[src/rtl/mult_pkg.sv]
// Shared types and sizing for the signed 8x8 radix-4 Booth multiplier datapath.
package mult_pkg;

    localparam int PP_W  = 11;
    localparam int N_PP  = 4;
    localparam int OUT_W = 16;
    localparam int ACC_W = 18;
    localparam int CNT_W = 2;

    typedef logic [PP_W-1:0]          pp_row_t;
    typedef logic signed [ACC_W-1:0]  acc_t;

    typedef enum logic [1:0] {
        IDLE = 2'd0,
        ACC  = 2'd1,
        DONE = 2'd2
    } acc_state_t;

    // Sign-extend a partial-product row to accumulator width.
    function automatic acc_t sext_row(input pp_row_t row);
        return acc_t'({{(ACC_W-PP_W){row[PP_W-1]}}, row});
    endfunction

endpackage

[src/rtl/booth_row_align.sv]
// Combinational: sign-extends a Booth row, adds its negate-correction carry
// and shifts it to weight 4^idx.
module booth_row_align
    import mult_pkg::*;
(
    input  logic [PP_W-1:0]  row,
    input  logic             cx,
    input  logic [CNT_W-1:0] idx,
    output acc_t             value
);

    acc_t corr_s;

    assign corr_s = sext_row(row) + acc_t'({{(ACC_W-1){1'b0}}, cx});

    // Scale the corrected row by its radix-4 position.
    always_comb begin
        value = corr_s;
        case (idx)
            2'd0:    value = corr_s;
            2'd1:    value = corr_s <<< 2;
            2'd2:    value = corr_s <<< 4;
            2'd3:    value = corr_s <<< 6;
            default: value = corr_s;
        endcase
    end

endmodule

[src/rtl/booth_pp_accumulator.sv]
// Accumulates four Booth partial-product rows over four clocks and returns the
// signed product on a valid/ready handshake. Optional check: BOOTH_PP_CHECK_EN.
module booth_pp_accumulator
    import mult_pkg::*;
(
    input  logic             clk,
    input  logic             rst_n,
    input  logic             in_valid,
    output logic             in_ready,
    input  logic [PP_W-1:0]  pp0,
    input  logic [PP_W-1:0]  pp1,
    input  logic [PP_W-1:0]  pp2,
    input  logic [PP_W-1:0]  pp3,
    input  logic             sx1,
    input  logic             sx2,
    input  logic             sx3,
    input  logic             sx4,
    input  logic             cx1,
    input  logic             cx2,
    input  logic             cx3,
    input  logic             cx4,
    output logic             out_valid,
    input  logic             out_ready,
    output logic [OUT_W-1:0] product
`ifdef BOOTH_PP_CHECK_EN
    ,
    output logic             pp_err
`endif
);

    acc_state_t        state_r;
    pp_row_t           pp_r [N_PP];
    logic [N_PP-1:0]   cx_r;
    acc_t              acc_r;
    logic [CNT_W-1:0]  row_cnt_r;
    logic              in_ready_r;
    logic              out_valid_r;
    logic [OUT_W-1:0]  product_r;

    pp_row_t           row_sel_s;
    logic              cx_sel_s;
    acc_t              row_val_s;
    acc_t              acc_next_s;
    logic              accept_s;

    assign accept_s   = (state_r == IDLE) && in_ready_r && in_valid;
    assign row_sel_s  = pp_r[row_cnt_r];
    assign cx_sel_s   = cx_r[row_cnt_r];
    assign acc_next_s = acc_r + row_val_s;

    booth_row_align u_align (
        .row   (row_sel_s),
        .cx    (cx_sel_s),
        .idx   (row_cnt_r),
        .value (row_val_s)
    );

    // Control FSM with capture, accumulation and registered handshake outputs.
    always_ff @(posedge clk or negedge rst_n) begin
        if (!rst_n) begin
            state_r     <= IDLE;
            pp_r        <= '{default: '0};
            cx_r        <= '0;
            acc_r       <= '0;
            row_cnt_r   <= '0;
            in_ready_r  <= 1'b0;
            out_valid_r <= 1'b0;
            product_r   <= '0;
        end else begin
            case (state_r)
                IDLE: begin
                    out_valid_r <= 1'b0;
                    if (accept_s) begin
                        pp_r[0]    <= pp0;
                        pp_r[1]    <= pp1;
                        pp_r[2]    <= pp2;
                        pp_r[3]    <= pp3;
                        cx_r       <= {cx4, cx3, cx2, cx1};
                        acc_r      <= '0;
                        row_cnt_r  <= '0;
                        in_ready_r <= 1'b0;
                        state_r    <= ACC;
                    end else begin
                        in_ready_r <= 1'b1;
                    end
                end
                ACC: begin
                    in_ready_r <= 1'b0;
                    acc_r      <= acc_next_s;
                    row_cnt_r  <= row_cnt_r + 2'd1;
                    if (row_cnt_r == 2'd3) begin
                        product_r   <= acc_next_s[OUT_W-1:0];
                        out_valid_r <= 1'b1;
                        state_r     <= DONE;
                    end
                end
                DONE: begin
                    in_ready_r <= 1'b0;
                    if (out_ready) begin
                        out_valid_r <= 1'b0;
                        state_r     <= IDLE;
                    end
                end
                default: begin
                    in_ready_r  <= 1'b0;
                    out_valid_r <= 1'b0;
                    state_r     <= IDLE;
                end
            endcase
        end
    end

    assign in_ready  = in_ready_r;
    assign out_valid = out_valid_r;
    assign product   = product_r;

`ifdef BOOTH_PP_CHECK_EN
    logic pp_err_r;
    logic sign_mismatch_s;

    assign sign_mismatch_s = (sx1 != pp0[PP_W-1]) || (sx2 != pp1[PP_W-1]) ||
                             (sx3 != pp2[PP_W-1]) || (sx4 != pp3[PP_W-1]);

    // Sticky sign-consistency flag, sampled only when a bundle is captured.
    always_ff @(posedge clk or negedge rst_n) begin
        if (!rst_n) begin
            pp_err_r <= 1'b0;
        end else if (accept_s && sign_mismatch_s) begin
            pp_err_r <= 1'b1;
        end
    end

    assign pp_err = pp_err_r;
`else
    logic unused_sx_s;
    assign unused_sx_s = ^{sx1, sx2, sx3, sx4};
`endif

endmodule

[config.mk]
export PLATFORM = asap7
export DESIGN_NAME = booth_pp_accumulator
export DESIGN_NICKNAME = d
export VERILOG_FILES = /design/src/rtl/mult_pkg.sv /design/src/rtl/booth_row_align.sv /design/src/rtl/booth_pp_accumulator.sv
export SDC_FILE = /design/constraint.sdc
export NUM_CORES = 1
export LEC_CHECK = 0
export BUFFER_PORTS_ARGS = -buffer_cell BUFx4_ASAP7_75t_R
export CAP_MARGIN = 20
export CORE_MARGIN = 1
export CORE_UTILIZATION = 30
export CORNER = WC
export DETAILED_ROUTE_END_ITERATION = 8
export GPL_TIMING_DRIVEN = 0
export HOLD_SLACK_MARGIN = 3.0
export PLACE_DENSITY_LB_ADDON = 0.08
export SYNTH_ARGS = -nofsm -noshare
export SYNTH_HDL_FRONTEND = slang
export SYNTH_SLANG_ARGS = --single-unit
export TNS_END_PERCENT = 50
[constraint.sdc]
# times in ps, capacitances in fF
create_clock -name clk -period 823 [get_ports clk]
set_input_delay 41.15 -clock clk [delete_from_list [all_inputs] [get_ports clk]]
set_output_delay 41.15 -clock clk [all_outputs]
set_load 2 [all_outputs]
Word-level counts from Yosys, hierarchy flattened
Index checks and enable logic that the tools add are counted.
{"block": "classes", "reduce_logical": 10, "magnitude_cmp": 2, "n_eq_ne": 8, "n_addsub": 3, "n_mux": 19, "n_bitwise": 1, "shift": 0, "multipliers": 0, "div_mod_pow": 0}
{"op": "one-hot mux 18 bit (4 select lines)", "count": 1}
{"op": "one-hot mux 18 bit (2 select lines)", "count": 1}
{"op": "binary-select mux 11 bit (select 2 bit)", "count": 1}
{"op": "two-way mux 11 bit", "count": 2}
{"op": "adder 18 bit", "count": 1}
{"op": "two-way mux 18 bit", "count": 1}
{"op": "adder 11 x 2 -> 12 bit", "count": 1}
{"op": "two-way mux 2 bit", "count": 4}
{"op": "AND reduction 2 bit", "count": 4}
{"op": "== test 2 bit (second input constant)", "count": 3}
{"op": "inequality test 2 bit (second input constant)", "count": 3}
{"op": "one-hot mux 2 bit (3 select lines)", "count": 1}
{"op": "two-way mux 1 bit", "count": 5}
{"op": "== test 2 x 1 -> 1 bit (second input constant)", "count": 2}
{"op": "zero test 2 bit", "count": 2}
{"op": "one-hot mux 2 bit (2 select lines)", "count": 1}
{"op": "greater-or-equal comparator 3 bit (second input constant)", "count": 1}
{"op": "< comparator 2 x 3 -> 1 bit (second input constant)", "count": 1}
{"op": "NOT 2 -> 3 bit", "count": 1}
{"op": "AND reduction 3 bit", "count": 1}
{"op": "adder 2 x 1 -> 2 bit (second input constant)", "count": 1}
{"op": "binary-select mux 1 bit (select 2 bit)", "count": 1}
{"op": "logical AND 1 bit", "count": 2}
{"op": "one-hot mux 1 bit (2 select lines)", "count": 1}
{"op": "nonzero test 2 bit", "count": 1}
{"block": "totals", "rom_bits": 0, "output_inout_bits": 18, "word_cells": 54, "register_bits": 88, "ramBits": 0, "latch_bits": 0, "memories": 0}

Longest topological paths before layout
Gate-level depths: netlist of run 1.
{"block": "logic_depth", "word_depth": 8, "ltp_mapped": 19, "depth_no_buf": 16}

Hierarchy
A second synthesis of run 1 with hierarchy kept.
{"block": "unflattened", "cells_unflattened": 631, "area_unflattened_um2": 84.433}
{"module": "booth_pp_accumulator", "area_each_um2": 75.131, "n_inst": 1, "cells_per_inst": 546, "seq_area_each_um2": 32.601}
{"module": "booth_row_align", "area_each_um2": 9.302, "n_inst": 1, "cells_per_inst": 85, "seq_area_each_um2": 0.000}

Worst setup path after synthesis of run 1
OpenSTA, ideal clock, no wires.
{"block": "synth_path", "path_kind": "reg-to-reg", "from": "reg row_cnt_r[1]", "to": "reg acc_r[14]", "setup_ps": 13.8, "arrival_ps": 913.7, "path_stages_with_launch": 18, "slack_ps": -104.5, "path_buffers": 1, "synth_period_minus_slack_ps": 927.5, "cell_sequence": "DFFASRHQNx1 -> INVx1 -> BUFx3 -> AOI211x1 -> OA211x2 -> OR2x2 -> AND3x1 -> FAx1 -> INVx1 -> AND3x1 -> OR4x1 -> AOI22x1 -> OA31x2 -> AND5x1 -> NOR3x1 -> MAJx2 -> OA211x2 -> OR4x1"}
{"block": "synth_between", "elab_chain_len": 8}
{"element": "start: declaration", "line_no": "booth_pp_accumulator.sv:35", "rtl": "logic [CNT_W-1:0] row_cnt_r;"}
{"element": "start signal: assignment", "line_no": "booth_pp_accumulator.sv:90", "rtl": "row_cnt_r <= row_cnt_r + 2'd1;"}
{"element": "NOT 2 -> 3 bit (not written as such)", "line_no": "booth_pp_accumulator.sv:47", "rtl": "assign row_sel_s = pp_r[row_cnt_r];"}
{"element": "binary-select mux 11 bit (select 2 bit)", "line_no": "booth_pp_accumulator.sv:47"}
{"element": "two-way mux 11 bit (not written as such) (2 in series)", "line_no": "booth_pp_accumulator.sv:47"}
{"element": "adder 11 x 2 -> 12 bit", "line_no": "booth_row_align.sv:14", "rtl": "assign corr_s = sext_row(row) + acc_t'({{(ACC_W-1){1'b0}}, cx});"}
{"element": "one-hot mux 18 bit (4 select lines) (*)", "line_no": "booth_row_align.sv:19", "rtl": "case (idx)"}
{"element": "adder 18 bit (*)", "line_no": "booth_pp_accumulator.sv:49", "rtl": "assign acc_next_s = acc_r + row_val_s;"}
{"element": "one-hot mux 18 bit (2 select lines) (*)", "line_no": "booth_pp_accumulator.sv:70", "rtl": "case (state_r)"}
{"element": "end signal: assignment", "line_no": "booth_pp_accumulator.sv:89", "rtl": "acc_r <= acc_next_s;"}
{"element": "end: declaration", "line_no": "booth_pp_accumulator.sv:34", "rtl": "acc_t acc_r;"}
Mark *: on every way between the ends. The rest lies on a longest branch, timed or not. The select of a mux whose other input is x is not followed.
A chain may end at the register's enable or synchronous reset.

Worst setup path in the final report of run 1
{"block": "layout_path", "from": "reg row_cnt_r[0]", "to": "reg acc_r[14]"}
Same word-level chain as after synthesis.

==> impl_results.md, run 1 <==
* Status: finished with violations
* Failing checks: setup timing
* Final WL at 2310 um
* Via count at 7421
* Die W at 19.6 um
* Antenna viol nets, final at 0
* Slew @ Worst Pin at 187 ps
* Nature of the critical path endpoint: flop
* Remaining Overflow, GRT at 0
* CP max stage cell: DFFASRHQNx1
* First-pass GRT wire length at 3650 um
* Core region area at 303 sq um
* Synth top area share at 0.350
* Top_reg_cell synth: DFFASRHQNx1
* Count of port buffers added during placement at roughly 70
* Post-Syn Area at a little over 90 sq um
* Overall routing resource usage at 0.0742
* Max Slew Vio Count at 0
* Crit-path cells: INVx2 > BUFx6f > BUFx12f > AOI211x1 > OA211x2 > OR2x2 > AND3x1 > FAx1 > INVx1 > AND4x1 > OR4x1 > AOI22x1 > OA31x2 > AND5x2 > NOR3x2 > MAJx2 > OA211x2 > OR4x1
* Post-synthesis instance total at between 600 and 700
* Remaining DRCs at 0
* Unique masters post-synth at 41
* Max frequency at 1.11 GHz
* I/O pins at 74
* Fin crit share at 1.09
* Htree depth at 3
* WP data arrival at 994 ps
* Root Buffer: BUFx4
* WL per Instance at approximately 2 um
* Ys async rst share at 1.00
* Die area at between 300 and 400 sq um
* Clock Tree Buf Depth at 2
* Most area-consuming cells after synthesis: DFFASRHQNx1, AO21x1, NOR2x1, AND2x2, AO211x2
* Clock latency on the worst-skew pair at between 90 and 100 ps
* Crit path launch type: flop
* Hold crit path type: input pin to flop
* TritonCTS Buffers at 9
* Die H at a little under 20 um
* Initial Utilization at 0.307
* Placed Area at 109 sq um
* CTS tree: done
* Fillers at 1549
* Hpwl dp at 1770 um
* Crit path time final at 901 ps
* Pin count of the biggest net entering global routing at 33
* Worst clock skew at ~7.7 ps
* Crit Path Category: flop to flop
* P&R area growth vs syn at 31.7%
* DR vias/cell at roughly 6.6
* Hold Fails Final Rpt at 0
* Crit Path Max Fanout at 7
* Final WS setup at -78.0 ps
* Required @ worst endpoint at 916 ps
* # clock sinks at 86
* Final Setup Violations at 16
* FF+latch count, synth at 86
* Drt pass-1 iters at 4
* Initial DRC Count at 83
* Synth area leader: DFFASRHQNx1
* Mean Syn Cell Area at 0.138 sq um
* Place WS at -149 ps
* Yosys warning count at 1
* FP Rows at 64
* Worst stage delay on the critical path at between 100 and 150 ps
* Maxcap violations at 0
* Register area share after synthesis at 0.350
* Post-layout util at 0.404
* CTS clk-pin slew, worst paths at 40 ps
* # diodes at 0
* GP Congestion at 0.528
* Share of cells above drive strength 1 at 0.470
* Vias in the first global route at 7041
* Cell area after layout at ~120 sq um
* Slew HR at 0.417
* Nets at 1048
* RSZ-0062 raised after global routing: yes
[cell usage in the layout (no fill, tap or decap), types with 4 or more instances in the layout]
| master | synthesis | layout |
|---|---|---|
| OAI22x1 | 8 | 8 |
| INVx1 | 48 | 47 |
| AO211x2 | 19 | 19 |
| AO221x1 | 11 | 11 |
| OA21x2 | 21 | 21 |
| NOR2x1 | 60 | 60 |
| AND4x1 | 15 | 11 |
| OA211x2 | 20 | 20 |
| BUFx6f | 3 | 9 |
| AND5x1 | 8 | 7 |
| OR3x1 | 13 | 13 |
| AND2x2 | 54 | 50 |
| AOI211x1 | 11 | 11 |
| OR2x2 | 18 | 18 |
| BUFx2 | 35 | 170 |
| NAND2x2 | 0 | 4 |
| TIEHIx1 | 1 | 86 |
| XNOR2x2 | 23 | 23 |
| AND4x2 | 0 | 4 |
| BUFx3 | 5 | 12 |
| NAND2x1 | 38 | 34 |
| AOI21x1 | 4 | 4 |
| AO22x1 | 6 | 4 |
| OAI21x1 | 11 | 11 |
| AO21x1 | 74 | 73 |
| OR4x1 | 9 | 9 |
| AND3x1 | 26 | 25 |
| DFFASRHQNx1 | 86 | 86 |
| AOI22x1 | 10 | 10 |
| AND2x4 | 0 | 4 |
| AO32x1 | 7 | 7 |
| MAJx2 | 7 | 7 |
| BUFx4 | 0 | 78 |
[worst max-delay path: cells and delay by family, from the launching register on]
kind / cells / cell delay [ps]
adder cells (fa/ha/maj): 2 / 90
AO/OA/AOI/OAI: 5 / 231
buffers and inverters: 4 / 135
flip-flops: 1 / 126
AND/OR/NAND/NOR: 7 / 308
[logic make-up after synthesis]
| logic type | synth area share |
|---|---|
| AND/OR/NAND/NOR | 0.243 |
| AO/OA/AOI/OAI | 0.290 |
| buffers and inverters | 0.0600 |
| flip-flops | 0.350 |
| XOR/XNOR | 0.0430 |
| adder cells (fa/ha/maj) | 0.0142 |
| other | 0.000470 |
[worst paths after layout]
path                                   start    endpoint  slack (ps)  cells past startpoint
worst max-delay path            row_cnt_r[0]   acc_r[14]         -78                     18
worst min-delay path                in_valid    in_ready          12                      4
worst max register to register  row_cnt_r[0]   acc_r[14]         -78                     18
worst min register to register      acc_r[1]    acc_r[1]          83                      1
max in group asynchronous              rst_n    pp_r[14]         712                      4
min in group asynchronous              rst_n  product[5]          14                      4
[sequential cells by signal (all words and copies together) (netlist names)]
register / cells
cx_r: 4
state_r: 2
in_ready: 1
product: 16
acc_r: 16
out_valid: 1
pp_r: 44
row_cnt_r: 2
[routing by layer]
metal | GRT usage | wire [um]
M2 | 0.167 | 974
M3 | 0.157 | 1180
M4 | 0.0161 | 108
M5 | 0.0191 | 50
M6 | 0 | 0
M7 | 0 | 0
[per-stage QoR]
step	instances	setup TNS (ps)	hold WS (ps)
6_report	1123	-820	12.4
2_1_floorplan	758	-424	12.9
5_1_grt	1123	-1278	7.39
3_3_place_gp	955	-1869	84.4
3_5_place_dp	957	-1888	68.8
4_1_cts	1106	-807	7.95
[timing repair]
item / 4_1_cts / 5_1_grt
hold buffers: 102 / 0
pin swaps: 35 / 34
setup buffers: 31 / 20
setup endpoints to repair: 21 / 19
gates cloned: 1 / 0
hold endpoints to repair: 76 / 0
resized for setup: 29 / 9
[layout make-up]
type | instances | area, sq um | share of cell area
Multi-Input combinational cell | 494 | 55.8 | 0.455
Sequential cell | 86 | 32.6 | 0.266
Timing Repair Buffer | 225 | 19.3 | 0.158
Tie cell | 86 | 3.76 | 0.0307
Tap cell | 128 | 3.73 | 0.0304
Buffer | 39 | 3.54 | 0.0289
Inverter | 49 | 2.19 | 0.0178
Clock buffer | 12 | 1.34 | 0.0109
Clock inverter | 4 | 0.365 | 0.00297
[synthesized netlist by cell type, drive strengths merged, types with 2 or more instances]
library cell / n
OR3: 13
NOR2: 60
AO31: 2
XNOR2: 23
OAI21: 11
FA: 2
OR4: 9
OA21: 21
AND4: 15
AO221: 11
MAJ: 7
AO21: 74
AND5: 8
OAI22: 8
AOI21: 4
OA211: 20
NAND2: 38
AOI221: 3
OA31: 3
OR5: 3
INV: 49
AO32: 7
AO22: 6
AOI22: 10
DFFASRHQN: 86
BUF: 43
OR2: 18
AND3: 27
XOR2: 2
AOI211: 11
NAND3: 2
AO211: 19
AND2: 54
Power of run 1 is not shown: default switching activity piles up to over one toggle a cycle in this logic, so the estimate is an artifact.
==> run 2: changes to the inputs <==
- ABC_AREA: not set -> 1
==> impl_results.md, run 2 <==
* Post-layout util at 0.399
* Register area share after synthesis at 0.335
* Nature of the critical path endpoint: flop
* Final hold slack at 9.44 ps
* Count of port buffers added during placement at 69
* Crit path time final at 815 ps
* Via count at slightly above 7000
* I/O pins at 74
* # clock sinks at 86
* Cell area after layout at 128 sq um
* Crit Path Category: flop to flop
* Initial Utilization at 0.304
* Status: finished clean
* Slew @ Worst Pin at 168 ps
* Compound-cell area share of the yosys netlist at 0.230
* Yosys warning count at 1
* Initial DRC Count at 68
* Largest family of logic cells by synthesized area: simple AND/OR/NAND/NOR gates
* Drt pass-1 iters at 3
* RSZ-0062 raised after global routing: yes
* M3 routed WL at 1140 um
* Flop-to-flop setup slack at roughly 8.0 ps
* Pin count of the biggest net entering global routing at 38
* Die H at between 20 and 25 um
* Synth area leader: DFFASRHQNx1
* Placed Area at 113 sq um
* Core region area at 320 sq um
* Worst Hold Launch: in_valid
* Fin crit share at 0.990
* Die W at 20.0 um
* WL per Instance at ~1.9 um
* DR vias/cell at 5.89
* Synth top cells by count: NOR2x1, INVx1, DFFASRHQNx1
* Hold Fails Final Rpt at 0
* Most frequent cells in the layout: BUFx2, NOR2x1, INVx1
* TritonCTS Buffers at 9
* Max reg flops at 44
* Post-synthesis instance total at 760
* Top_reg_cell synth: DFFASRHQNx1
* Root Buffer: BUFx4
* Worst reg2reg startpoint: row_cnt_r[0]
* Remaining Overflow, GRT at 0
* Htree depth at 3
* Xor/xnor share of the synthesized area at 0.0380
* Max frequency at 1.23 GHz
* Seq. cell area at 32.6 sq um
* Crit Path Max Fanout at 7
* Vias in the first global route at 6800
* Synth top area share at 0.335
* Nets at 1134
* M2 WL at 984 um
* Antenna viol nets, final at 0
* First-pass GRT wire length at 3530 um
* Dpl cells at 1048
* Clock Tree Buf Depth at 2
* Worst clock skew at 9.15 ps
* WL M4 at 88 um
* Non-filler instance count after layout at between 1000 and 1500
* Die area at 401 sq um
* # diodes at 0
* Unique masters post-synth at 34
* P&R area growth vs syn at 31.1%
* Post-Syn Area at between 90 and 100 sq um
* Slew HR at 0.475
* Clock latency on the worst-skew pair at 100 ps
* Remaining DRCs at 0
* CTS clk-pin slew, worst paths at approximately 41 ps
* Ys async rst share at 1.00
* R2R cell count at 21
* Final WL at 2260 um
* Adder-cell share of the synthesized area at 0.00554
* Commonest non-fill, non-tap cell in the layout: BUFx2
* WP data arrival at between 800 and 900 ps
* Overall routing resource usage at 0.0696
* GP Congestion at 0.533
* Hold depth at 4
* Hpwl dp at 1750 um
* Fillers at approximately 1700
* FF+latch count, synth at 86
* Final Setup Violations at 0
* Simple-gate share of the synthesized area at 0.304
* Top-count cell post-synth: NOR2x1
* Required @ worst endpoint at 893 ps
* Area of the multi-input gates at 57.6 sq um
* FP Rows at 66
* Crit path launch type: flop
* Mean Syn Cell Area at 0.128 sq um
* Share of cells above drive strength 1 at 0.346
* Max Slew Vio Count at 0
* Hold Path Sink: in_ready
* Top reg by flops: pp_r
* Hold crit path type: input pin to flop
* Maxcap violations at 0
* Most area-consuming cells after synthesis: DFFASRHQNx1, NOR2x1, OAI21x1, NAND2x1, AOI21x1
* CTS tree: done
* Reg-to-Reg End: acc_r[12]
## run 2: critical path, cell delays in order, from the launching register on
cell and delay [ps]:
DFFASRHQNx1 99, BUFx12 51, INVx8 15, BUFx12f 27
BUFx12f 26, NOR2x1 16, OAI21x1 29, NAND2x2 29
NAND2x2 34, NOR2x2 40, NAND2x2 44, BUFx3 42
NOR3x2 22, OAI21x1 27, NAND3x1 36, XOR2x2 68
BUFx3 30, NOR3x1 20, NAND2x1 28, AND3x2 50
OAI21x1 21, NAND2x1 24
## run 2: layer usage
layer	vias up	global-route usage	share of wire
M5	0	0.0150	0.019
M7	-	0	0
M2	3995	0.163	0.44
M6	0	0	0
M1	2944	-	-
M3	177	0.144	0.51
M4	32	0.0154	0.039
## run 2: final cells by class
type	count	share of cell area
inverter	109	0.0397
sequential	86	0.255
clock buffer	13	0.0121
clock inverter	3	0.00240
tie	86	0.0294
buffer	37	0.0296
timing repair buffer	220	0.151
tap	132	0.0301
multi-input combinational	527	0.451
## run 2: repair_timing
action / CTS / global route
resized for setup: 7 / 36
pin swaps: 8 / 54
cloned: 0 / 1
hold buffers: 99 / 1
endpoints found under the hold margin: 67 / 1
setup endpoints to repair: 15 / 14
setup buffers: 11 / 37
## run 2: stage by stage
stage / TNS [ps] / worst slack (ps)
3_5_place_dp: -392 / -51.1
2_1_floorplan: 0 / 40.1
4_1_cts: -1.26 / -1.26
6_report: 0 / 8.01
5_1_grt: -178 / -26.8
3_3_place_gp: -394 / -51.8
## run 2: how the worst max path moves through the flow
| stage | start | end | depth (start not counted) |
|---|---|---|---|
| 3_3_place_gp | row_cnt_r[1] | acc_r[15] | 18 |
| 3_5_place_dp | row_cnt_r[1] | acc_r[15] | 18 |
| 4_1_cts | row_cnt_r[0] | acc_r[13] | 19 |
| 6_report | row_cnt_r[0] | acc_r[12] | 21 |
| 5_1_grt | row_cnt_r[0] | acc_r[12] | 22 |
| 2_1_floorplan | row_cnt_r[1] | acc_r[11] | 17 |
## run 2: cell families after synthesis
kind of cell,after synthesis
AO/OA/AOI/OAI,206
XOR/XNOR,23
adder cells (fa/ha/maj),3
buffers and inverters,146
flip-flops,86
other,1
AND/OR/NAND/NOR,295
Power of run 2 is left out for the same reason.
==> run 3: changes to the inputs <==
- BUFFER_PORTS_ARGS: -buffer_cell BUFx4_ASAP7_75t_R -> not set
- DONT_BUFFER_PORTS: not set -> 1
==> impl_results.md, run 3 (synthesis results as in run 2) <==
* Hold crit path type: input pin to asynchronous set/reset pin
* Remaining DRCs at 0
* Hpwl dp at about 1700 um
* Delay-heaviest family, CP: compound AO/OA/AOI/OAI gates
* CP max stage cell: DFFASRHQNx1
* Reg-to-Reg End: acc_r[13]
* Vias in the first global route at 7041
* Htree depth at 3
* Final Setup Violations at 0
* Crit path top cell by count: OAI21x1
* Max Slew Vio Count at 0
* Worst reg2reg startpoint: row_cnt_r[0]
* Overall routing resource usage at 0.0723
* Clock Tree Buf Depth at 2
* DR vias/cell at 5.92
* # diodes at 0
* Drt pass-1 iters at 3
* GP Congestion at roughly 0.52
* Antenna viol nets, final at 0
* Cell area after layout at 123 sq um
* RSZ-0062 raised after global routing: yes
* Root Buffer: BUFx4
* CTS tree: done
* Crit path launch type: flop
* Non-filler instance count after layout at 1191
* FP Rows at 66
* Crit Path Category: flop to flop
* Commonest non-fill, non-tap cell in the layout: BUFx2
* Crit-path cells: BUFx12 > INVx8 > BUFx4f > NOR2x1 > OAI21x1 > NAND2x2 > XOR2x2 > AND3x2 > FAx1 > BUFx3 > FAx1 > BUFx3 > AOI21x1 > OAI21x1 > AOI21x1 > OAI21x1 > AOI21x1 > XOR2x2 > OAI21x1
* # clock sinks at 86
* Via count at 7054
* Crit Path Max Fanout at 7
* Final WL at 2290 um
* Worst stage delay on the critical path at 98 ps
* P&R area growth vs syn at 25.9%
* Nets at 1112
* WP data arrival at 865 ps
* Slew HR at 0.416
* WL per Instance at 1.92 um
* First-pass GRT wire length at 3610 um
* Pin count of the biggest net entering global routing at 87
* Remaining Overflow, GRT at 0
* Setup TNS at 0 ps
* M3 routed WL at about 1100 um
* CP Depth at 19
* Hold Fails Final Rpt at 0
* Top reg by flops: pp_r
* Initial Utilization at 0.304
* Crit path time final at 800 ps
* Maxcap violations at 0
* Worst clock skew at 8.94 ps
* Core region area at approximately 320 sq um
* TritonCTS Buffers at 9
* Share of cells above drive strength 1 at 0.325
* Die area at 401 sq um
* Status: finished clean
* Initial DRC Count at ~110
* Count of port buffers added during placement at 0
* M2 WL at 994 um
* Dpl cells at 977
* Clock latency on the worst-skew pair at 102 ps
* Die H at between 20 and 25 um
* Required @ worst endpoint at 889 ps
* Max frequency at 1.25 GHz
* Buffers & Inverters on Critical Path at 5
* CTS clk-pin slew, worst paths at between 30 and 40 ps
* Slew @ Worst Pin at 187 ps
* Die W at ~20 um
* Nature of the critical path endpoint: flop
* Placed Area at 105 sq um
* I/O pins at 74
* WL M4 at 97 um
* Flop-to-flop setup slack at between 20 and 25 ps
* R2R cell count at 19
* Fin crit share at 0.972
* Max reg flops at 44
* Most frequent cells in the layout: BUFx2, NOR2x1, INVx1
run 3: worst register-to-register path: stages, from the launching register on:
cell         delay, ps
DFFASRHQNx1         98
BUFx12              51
INVx8               18
BUFx4f              27
NOR2x1              16
OAI21x1             38
NAND2x2             37
XOR2x2              62
AND3x2              47
FAx1                40
BUFx3               42
FAx1                45
BUFx3               46
AOI21x1             17
OAI21x1             22
AOI21x1             26
OAI21x1             36
AOI21x1             25
XOR2x2              51
OAI21x1             21
run 3: repair_timing:
item                                    4_1_cts  5_1_grt
setup buffers                                 8       36
hold buffers                                153        0
cloned                                        0        1
endpoints found under the setup margin       15       14
pin swaps                                     8       49
hold endpoints to repair                    137        0
run 3: how the worst max path moves through the flow:
stage / startpoint / endpoint
after floorplan: row_cnt_r[1] / acc_r[11]
after global placement: row_cnt_r[1] / acc_r[15]
after detailed placement: row_cnt_r[1] / acc_r[15]
after CTS: row_cnt_r[0] / acc_r[13]
after global routing: row_cnt_r[0] / acc_r[15]
final: row_cnt_r[0] / acc_r[13]
run 3: final cells by class:
class,instances,area [sq um]
Buffer,37,3.78
Clock buffer,14,1.55
Clock inverter,2,0.160
Fill cell,1763,198
Inverter,109,5.06
Multi-Input combinational cell,527,56.9
Sequential cell,86,32.6
Tap cell,132,3.85
Tie cell,86,3.76
Timing Repair Buffer,198,15.0
run 3: routing by layer:
layer	part of all wire	global-route usage	up-vias
M4	0.042	0.0174	41
M2	0.43	0.167	3902
M3	0.50	0.147	206
M7	0	0	-
M1	-	-	2905
M6	0	0	0
M5	0.025	0.0205	0
run 3: per-stage QoR:
step	utilization	hold WS (ps)	setup WS, ps
5_1_grt	0.383	4.35	-15.5
6_report	0.383	10.2	23.4
4_1_cts	0.372	8.21	1.55
2_1_floorplan	-	12.9	40.1
3_3_place_gp	0.328	15.9	-54.5
3_5_place_dp	0.328	15.7	-50.9
Power of run 3 is left out for the same reason.
